### src/rtl/iu_div_pkg.sv
// rtl/iu_div_pkg.sv - shared opcodes, state encoding, flag indices and saturation values for iu_divider
package iu_div_pkg;

    localparam logic [5:0] OP_UDIV   = 6'b001110;
    localparam logic [5:0] OP_SDIV   = 6'b001111;
    localparam logic [5:0] OP_UDIVCC = 6'b011110;
    localparam logic [5:0] OP_SDIVCC = 6'b011111;

    typedef enum logic [1:0] {
        ST_IDLE = 2'd0,
        ST_PREP = 2'd1,
        ST_ITER = 2'd2,
        ST_FIX  = 2'd3
    } state_t;

    localparam int FLAG_N = 3;
    localparam int FLAG_Z = 2;
    localparam int FLAG_V = 1;
    localparam int FLAG_C = 0;

    localparam logic [31:0] SAT_UNSIGNED = 32'hFFFF_FFFF;
    localparam logic [31:0] SAT_POS      = 32'h7FFF_FFFF;
    localparam logic [31:0] SAT_NEG      = 32'h8000_0000;

    function automatic logic op_legal(input logic [5:0] op);
        return (op == OP_UDIV) || (op == OP_SDIV) || (op == OP_UDIVCC) || (op == OP_SDIVCC);
    endfunction

endpackage

### src/rtl/iu_div_step.sv
// rtl/iu_div_step.sv - one restoring-division step: 33-bit trial subtract of {rem, msb} minus divisor
module iu_div_step
    import iu_div_pkg::*;
(
    input  logic [31:0] rem,
    input  logic        msb,
    input  logic [31:0] divisor,
    output logic [31:0] rem_next,
    output logic        q_bit
);

    logic [31:0] shifted;
    logic [31:0] diff;
    logic        borrow;

    // The 33rd trial bit is rem[31]; when set, the trial cannot go negative and
    // the low 32 bits of the subtraction are the new remainder.
    assign shifted        = {rem[30:0], msb};
    assign {borrow, diff} = {1'b0, shifted} - {1'b0, divisor};
    assign q_bit          = rem[31] | ~borrow;
    assign rem_next       = q_bit ? diff : shifted;

endmodule

### src/rtl/iu_divider.sv
// rtl/iu_divider.sv - SPARC V8 UDIV/SDIV(cc) radix-2 restoring divider; IU_DIV_EARLY_OUT_EN enables early exit
module iu_divider
    import iu_div_pkg::*;
(
    input  logic        clk,
    input  logic        rst,
    input  logic        start,
    input  logic [5:0]  op,
    input  logic [31:0] A,
    input  logic [31:0] B,
    input  logic [31:0] Y,
    output logic        busy,
    output logic        done,
    output logic [31:0] rd,
    output logic [3:0]  flags,
    output logic        icc_we,
    output logic        div_zero_trap
);

    state_t state;
    state_t next_state;

    // rem/shift/divisor first hold the raw Y/A/B, then their magnitudes after PREP
    logic [31:0] rem;
    logic [31:0] shift;
    logic [31:0] divisor;
    logic [4:0]  cnt;
    logic        is_signed;
    logic        is_cc;
    logic        neg;
    logic        zero;
    logic        ovf_hi;

    logic        accept;
    logic [63:0] dividend;
    logic [63:0] dvd_mag;
    logic [31:0] dvs_mag;
    logic        zero_c;
    logic        ovf_hi_c;
    logic [31:0] rem_next;
    logic        q_bit;
    logic [31:0] fix_rd;
    logic        fix_v;
    logic [3:0]  fix_flags;

    assign accept = (state == ST_IDLE) && start && op_legal(op);

    assign dividend = {rem, shift};
    assign dvd_mag  = (is_signed && rem[31]) ? -dividend : dividend;
    assign dvs_mag  = (is_signed && divisor[31]) ? -divisor : divisor;
    assign zero_c   = (divisor == 32'd0);
    assign ovf_hi_c = (dvd_mag[63:32] >= dvs_mag);

    iu_div_step u_step (
        .rem      (rem),
        .msb      (shift[31]),
        .divisor  (divisor),
        .rem_next (rem_next),
        .q_bit    (q_bit)
    );

    always_ff @(posedge clk) begin
        if (rst) begin
            state <= ST_IDLE;
        end else begin
            state <= next_state;
        end
    end

    always_comb begin
        next_state = state;
        case (state)
            ST_IDLE: if (accept) next_state = ST_PREP;
            ST_PREP: begin
`ifdef IU_DIV_EARLY_OUT_EN
                if (zero_c || ovf_hi_c) next_state = ST_FIX;
                else                    next_state = ST_ITER;
`else
                next_state = ST_ITER;
`endif
            end
            ST_ITER: if (cnt == 5'd0) next_state = ST_FIX;
            ST_FIX:  next_state = ST_IDLE;
            default: next_state = ST_IDLE;
        endcase
    end

    always_comb begin
        busy   = (state != ST_IDLE);
        fix_rd = shift;
        fix_v  = 1'b0;
        if (!is_signed) begin
            fix_v = ovf_hi;
            if (ovf_hi) fix_rd = SAT_UNSIGNED;
        end else if (neg) begin
            // -2^31 is representable, so only quotients beyond it saturate
            if (ovf_hi || shift > SAT_NEG) begin
                fix_rd = SAT_NEG;
                fix_v  = 1'b1;
            end else begin
                fix_rd = -shift;
            end
        end else if (ovf_hi || shift > SAT_POS) begin
            fix_rd = SAT_POS;
            fix_v  = 1'b1;
        end
        fix_flags         = 4'b0000;
        fix_flags[FLAG_N] = fix_rd[31];
        fix_flags[FLAG_Z] = (fix_rd == 32'd0);
        fix_flags[FLAG_V] = fix_v;
        fix_flags[FLAG_C] = 1'b0;
    end

    always_ff @(posedge clk) begin
        if (rst) begin
            rem       <= '0;
            shift     <= '0;
            divisor   <= '0;
            cnt       <= '0;
            is_signed <= 1'b0;
            is_cc     <= 1'b0;
            neg       <= 1'b0;
            zero      <= 1'b0;
            ovf_hi    <= 1'b0;
        end else begin
            case (state)
                ST_IDLE: begin
                    if (accept) begin
                        rem       <= Y;
                        shift     <= A;
                        divisor   <= B;
                        is_signed <= op[0];
                        is_cc     <= op[4];
                    end
                end
                ST_PREP: begin
                    rem     <= dvd_mag[63:32];
                    shift   <= dvd_mag[31:0];
                    divisor <= dvs_mag;
                    neg     <= is_signed & (rem[31] ^ divisor[31]);
                    zero    <= zero_c;
                    ovf_hi  <= ovf_hi_c;
                    cnt     <= 5'd31;
                end
                ST_ITER: begin
                    rem   <= rem_next;
                    shift <= {shift[30:0], q_bit};
                    cnt   <= cnt - 5'd1;
                end
                default: ;
            endcase
        end
    end

    always_ff @(posedge clk) begin
        if (rst) begin
            done          <= 1'b0;
            icc_we        <= 1'b0;
            div_zero_trap <= 1'b0;
            rd            <= '0;
            flags         <= '0;
        end else begin
            done          <= (state == ST_FIX);
            icc_we        <= (state == ST_FIX) && is_cc && !zero;
            div_zero_trap <= (state == ST_FIX) && zero;
            if (state == ST_FIX && !zero) begin
                rd    <= fix_rd;
                flags <= fix_flags;
            end
        end
    end

endmodule

### config.mk
export PLATFORM = ihp-sg13g2
export DESIGN_NAME = iu_divider
export DESIGN_NICKNAME = d
export VERILOG_FILES = /design/src/rtl/iu_div_pkg.sv /design/src/rtl/iu_div_step.sv /design/src/rtl/iu_divider.sv
export SDC_FILE = /design/constraint.sdc
export NUM_CORES = 1
export LEC_CHECK = 0
export ABC_AREA = 1
export BUFFER_PORTS_ARGS = -buffer_cell sg13g2_buf_2
export CORE_ASPECT_RATIO = 1.4
export CORE_UTILIZATION = 60
export CTS_BUF_LIST = sg13g2_buf_8
export CTS_CLUSTER_DIAMETER = 100
export DETAILED_ROUTE_END_ITERATION = 10
export GPL_TIMING_DRIVEN = 0
export PLACE_DENSITY = 0.83
export SYNTH_ARGS = -nofsm -noshare
export SYNTH_HDL_FRONTEND = slang
export SYNTH_SLANG_ARGS = --single-unit
export TNS_END_PERCENT = 10
### constraint.sdc
create_clock -name clk -period 5.45 [get_ports clk]
set_input_delay 0 -clock clk [delete_from_list [all_inputs] [get_ports clk]]
set_output_delay 0 -clock clk [all_outputs]
set_load 0.01 [all_outputs]
==> impl_metrics.tcl, run 1 <==
set metrics [dict create \
    status "finished with violations" \
    failed_checks "fanout limit" \
    postRouteAntennaNets 0 \
    area_growth_syn_to_layout_pct 26.2 \
    drive_gt1_share_pct 13.5 \
    portBuffers 142 \
    design_area_mm2 0.0281 \
    postCtsSetupBuffers 0 \
    ios 145 \
    first_global_vias 13500 \
    crit_top_cell "nand2_1" \
    slowest_delay_ns 0.23 \
    dpl_cell_area_mm2 0.0253 \
    cap_violations 0 \
    drtIter0Drc 1616 \
    setup_violations 0 \
    fmax_ghz 0.238 \
    rsz0062_at_grt "no" \
    num_rows 59 \
    drt-vias-per-instance 6.33 \
    hold_buffers 93 \
    root_buffer "buf_8" \
    diodes 0 \
    avgSynthCellArea_um2 12.5 \
    gr-total-overflow 0 \
    wl_per_cell_um 27.1 \
    ys_types 36 \
    antenna_found_initial 0 \
    ys_seq_elements 145 \
    cts_tree "done" \
    arrival_ns 4.37 \
    slowest_stage "buf_1" \
    yosysWarnings 1 \
    power_density_mw_per_mm2 180 \
    layout.nets 2417 \
    cts.sinks 145 \
    irDropWorstVdd_mv 5.36 \
    drv_fanout 1 \
    layout_min_cycle_time_ns 4.19 \
    core_area_mm2 0.0362 \
    synthCells 1781 \
    nFillCells 1635 \
    cts_buffer_depth 3 \
    whs_ns 0.0237 \
    cp_num_buf_inv 7 \
    drt_wl_total_um 62900 \
    hold_viol 0 \
    dieArea_mm2 0.0521 \
    die_w_um 198 \
    skew_ns 0.00834 \
    multi_input_area_mm2 0.0120 \
    relSlewSlack_pct 88.0 \
    grt_use_total_pct 16.0 \
    tapCellCount 0 \
    grt_pass1_wl_um 95800 \
    drtPass1Iterations 5 \
    worst_slew_pin_slew_ns 0.302 \
    clock_latency_ns 0.31 \
    htree_levels 5 \
    regArea_mm2 0.00710 \
    drc 0 \
    dr_total_vias 14700 \
    drv_slew 0 \
    synth_flop_cell "dfrbpq_1" \
    cp.required_ns 5.63 \
    min_path_type "input pin to register" \
    cts_resized 0 \
    synthesis.area_mm2 0.0223 \
    cts_made_buffers 49 \
    ys_seq_area_share_pct 31.9 \
    post-dp-hpwl_um 49300 \
    place_congestion 0.526 \
    clk_pin_slew_worst_paths_ns 0.03 \
    die_y_um 263 \
    start_kind "register" \
    final_common_cell "nand2_1" \
    final_cell_mix "nand2_1 (255), a21oi_1 (247), buf_1 (227), inv_1 (191), o21ai_1 (169)" \
    p_leak_nw 701 \
    crit_family "simple AND/OR/NAND/NOR gates" \
    crit_path_end_kind "register" \
    timing.final.crit_share_pct 77.0 \
    tns_ns 0 \
    grt_max_degree 17 \
    worstPathMaxFanout 8 \
    start_util_pct 61.6 \
    criticalPathCategory "register to register" \
]
## final cells by class
type                    count  area share, %
flip-flops and latches    145           25.3
clock inverters            15          0.290
tie cells                 146           3.77
inverters                 193           3.86
plain buffers             190           7.49
multi-input cells        1251           42.6
clock buffers              49           4.11
repair buffers            336           12.6
## per-stage QoR
step	cells	worst slack [ns]	utilization, %	power (W)
finish	2325	1.26	77.7	0.00506
global route	2325	0.904	77.7	0.00533
CTS	2323	1.32	77.6	0.00500
detailed placement	2166	1.41	70.0	0.00391
global placement	2067	1.59	68.0	0.00377
floorplan	1925	2.25	-	0.00334
## kinds of logic after synthesis
group / synth area share, %
buffers and inverters: 14.3
AND/OR/NAND/NOR: 22.3
XOR/XNOR: 6.84
AO/OA/AOI/OAI: 24.6
flip-flops: 31.9
other: 0.0651
## worst paths after layout
check                           depth (start not counted)  slack [ns]      end      start
worst min register to register                          2        0.28   icc_we      is_cc
worst max-delay path                                   40        1.26  rem[27]  shift[31]
worst max register to register                         40        1.26  rem[27]  shift[31]
worst min-delay path                                    3        0.02  rem[21]      Y[21]
## synth_stat cells (20+ instances only)
cell        n  area share, %
xnor2_1   100            6.5
nand3_1    89            3.6
nand2b_1   50            2.0
buf_8      33            3.5
nor2_1    106            3.5
a21oi_1   247             10
nor2b_1    20           0.81
nand2_1   255            8.3
a22oi_1    42            2.0
inv_1     176            4.3
buf_1     127            4.1
dfrbpq_1  145             32
a221oi_1   80            5.2
o21ai_1   169            6.9
## flip-flops by register name (all words and copies together) (netlist names)
signal	count
shift	32
neg	1
ovf_hi	1
is_cc	1
rd	32
state	2
zero	1
rem	32
icc_we	1
cnt	5
done	1
divisor	32
is_signed	1
flags	2
div_zero_trap	1
## metal layers
metal   track usage (%)  up-vias  routed length, um
Metal1                -     7010                  -
Metal2             44.0     6557              30300
Metal3             19.8     1138              22400
Metal4             2.94       12              10200
Metal5                0        -                 67
## power by group
part | total [W] | internal, W | switching, W
Clock | 0.00105 | 0.000666 | 0.000379
Sequential | 0.00170 | 0.00165 | 0.0000443
Combinational | 0.00232 | 0.000894 | 0.00142
Total | 0.00506 | 0.00321 | 0.00185
## worst reg2reg max path, delay by kind of cell (launching register included)
kind / cells / stage delay (ns)
DFF: 1 / 0.19
buffers and inverters: 7 / 0.88
AOI/OAI and AO/OA: 4 / 0.52
and+or+nand+nor: 29 / 2.52
(Power assumes the default switching activity.)
==> inputs of run 2 (changes only) <==
ABC_AREA = 0   (was 1)
CORE_UTILIZATION = 57   (was 60)
PLACE_DENSITY = 0.81   (was 0.83)
clock period = 3.69 ns   (was 5.45 ns; I/O delays follow)
==> run 2 against run 1 <==
The flow still finishes with violations (fanout limit). Critical path depth shrank 21. Sequential share of layout area down 2.5 points. Utilization is 8.1 points lower. Maximum frequency up 21%. Combinational power is 28% lower. Register-to-register slack got worse by 1.0 ns. Clock power increased by 49%. Clock skew up 0.0055 ns. Critical endpoint is now shift[15]. Largest cell class unchanged. Largest power group is now registers. Highest routed layer unchanged.
==> impl_metrics.tcl, run 2 <==
set metrics [dict create \
    ys_types 40 \
    final_common_cell "buf_1" \
    timing.final.crit_share_pct 94.1 \
    setup_slack_ns 0.219 \
    yosysWarnings 1 \
    synthesis.area_mm2 0.0258 \
    cts_made_buffers 49 \
    htree_levels 5 \
    cts_resized 0 \
    worst-r2r-setup-slack_ns 0.22 \
    dieArea_mm2 0.0617 \
    ys_seq_elements 145 \
    ys_seq_area_share_pct 27.5 \
    metal2Wirelength_um 36100 \
    synth_top_cell_by_area "dfrbpq_1" \
    drive_gt1_share_pct 10.6 \
    gr-total-overflow 0 \
    drt-vias-per-instance 6.88 \
    cap_violations 0 \
    power.internal_w 0.00384 \
    min_from "Y[9]" \
    die_w_um 215 \
    dp_slack_ns 0.385 \
    crit_path_end_kind "register" \
    rsz0062_at_grt "no" \
    avgSynthCellArea_um2 12.3 \
    failed_checks "fanout limit" \
    synth_flop_cell "dfrbpq_1" \
    clock_latency_ns 0.32 \
    p_switching_w 0.00159 \
    fin_util_pct 69.6 \
    tapCellCount 0 \
    cts_tree "done" \
    netlist_top_cells_area "dfrbpq_1 (27%), o21ai_1 (9.6%), nor2_1 (7.0%)" \
    irDropWorstVdd_mv 3.34 \
    worstReg2RegStart "state[0]" \
    diodes 0 \
    clk_pin_slew_worst_paths_ns 0.03 \
    cts.sinks 145 \
    worstHoldEndpoint "rem[9]" \
    wl_per_cell_um 32.2 \
    relSlewSlack_pct 82.8 \
    synth_top_area_share_pct 27.5 \
    highest_layer "Metal5" \
    grt_max_degree 17 \
    final_cell_mix "buf_1 (357), o21ai_1 (274), nor2_1 (250), buf_2 (182), a21oi_1 (166)" \
    ys_top_cells_by_count "o21ai_1 (274), nor2_1 (250), buf_1 (218), a21oi_1 (166), nand2_1 (159)" \
    postRouteAntennaNets 0 \
    synthCells 2107 \
    post-dp-hpwl_um 68400 \
    p_sw_share_pct 29.2 \
    p_leak_nw 1010 \
    criticalPathCategory "register to register" \
    tns_ns 0 \
    r2r_cells 19 \
    total_power_w 0.00543 \
    fmax_ghz 0.288 \
    drtPass1Iterations 5 \
    power_density_mw_per_mm2 174 \
    drt_wl_total_um 85200 \
    first_global_vias 16600 \
    whs_ns 0.0251 \
    drc 0 \
    power_frac_comb_pct 30.7 \
    die_y_um 287 \
    pwr-share-seq_pct 40.6 \
    core_area_mm2 0.0448 \
    root_buffer "buf_8" \
    drv_slew 0 \
    min_path_type "input pin to register" \
    wl_metal3_um 31500 \
    place_congestion 0.558 \
    start_util_pct 57.7 \
    hold_viol 0 \
    postCtsSetupBuffers 0 \
    setup_violations 0 \
    drv_fanout 1 \
    portBuffers 142 \
    cp.required_ns 3.88 \
    min_path_cells 5 \
    yosysMostFrequentCell "o21ai_1" \
    ios 145 \
    grt_pass1_wl_um 124000 \
    num_rows 66 \
    worst_slew_pin_slew_ns 0.432 \
    worstPathMaxFanout 8 \
    grt_use_total_pct 18.0 \
    clockPowerShare_pct 28.7 \
    layout.nets 2735 \
    dr_total_vias 18200 \
    metal4WireLength_um 17000 \
    rr_endpoint "shift[15]" \
    layout_min_cycle_time_ns 3.47 \
    skew_ns 0.0138 \
    drtIter0Drc 2168 \
    cts_buffer_depth 3 \
    area_growth_syn_to_layout_pct 20.7 \
    antenna_found_initial 0 \
    status "finished with violations" \
    start_kind "register" \
    arrival_ns 3.66 \
]
-- run 2: cell count changes in the layout (fill, tap and decap cells not counted), moves of 29 or more --
cell	delta
dlygate4sd3_1	-47
or2_1	+29
o21ai_1	+105
a21oi_1	-81
nand2_1	-96
buf_2	+29
nor3_1	+85
nor2_1	+144
buf_1	+130
a22oi_1	+40
inv_1	-101
mux2_1	+43
nand3_1	-31
-- run 2: cell families after synthesis --
kind of cell / after synthesis / synth area share [%]
compound gates: 624 / 24.5
buf+inv: 366 / 11.4
flops: 145 / 27.5
other cells: 2 / 0.0562
mux: 43 / 3.02
xor+xnor: 113 / 6.35
simple gates: 814 / 27.2
-- run 2: metrics by stage --
step                      instance area (um^2)  std cells
final                                    31200       2643
after global routing                     31200       2643
after CTS                                31200       2643
after detailed placement                 29200       2532
after global placement                   28200       2393
after floorplan                          26900       2251
-- run 2: final cells by class --
type | count | area, um^2
clock buffer | 49 | 1160
multi-input combinational | 1594 | 15800
buffer | 290 | 2540
sequential | 145 | 7100
tie | 146 | 1060
inverter | 76 | 415
fill | 2340 | 13600
timing repair buffer | 328 | 3060
clock inverter | 15 | 81.6
-- run 2: how the worst max path moves through the flow --
stage           startpoint   endpoint  slack, ns
2_1_floorplan     shift[0]     ovf_hi       1.28
3_3_place_gp   divisor[15]     ovf_hi       0.53
4_1_cts           state[0]  shift[15]       0.37
3_5_place_dp      state[0]  shift[15]       0.39
5_1_grt           state[0]  shift[15]       0.10
6_report          state[0]  shift[15]       0.22
-- run 2: layer usage --
layer	vias to the layer above	track usage, %
Metal5	-	0.172
Metal4	90	7.67
Metal3	1642	23.4
Metal2	8140	43.5
Metal1	8301	-
-- run 2: worst max-delay path, stage by stage (launching register included) --
cell	delay [ns]
dfrbpq_1	0.17
buf_1	0.10
buf_1	0.17
nor2_1	0.09
buf_1	0.22
inv_1	0.28
nor3_1	0.18
and4_1	0.23
buf_2	0.13
buf_1	0.24
o21ai_1	0.10
buf_1	0.25
a21oi_1	0.12
buf_2	0.14
buf_1	0.24
buf_1	0.16
buf_1	0.22
o21ai_1	0.11
a22oi_1	0.15
nor2_1	0.06
-- run 2: repair_timing --
item	4_1_cts	5_1_grt
hold endpoints to repair	47	0
endpoints found under the setup margin	0	0
hold buffers	47	0
-- run 2: power groups by stage --
stage	Combinational [W]	Clock (W)	Sequential, W
after floorplan	0.00112	0	0.00222
after global placement	0.00148	0	0.00222
after detailed placement	0.00157	0	0.00222
after CTS	0.00161	0.00155	0.00220
after global routing	0.00178	0.00163	0.00220
final	0.00167	0.00156	0.00220
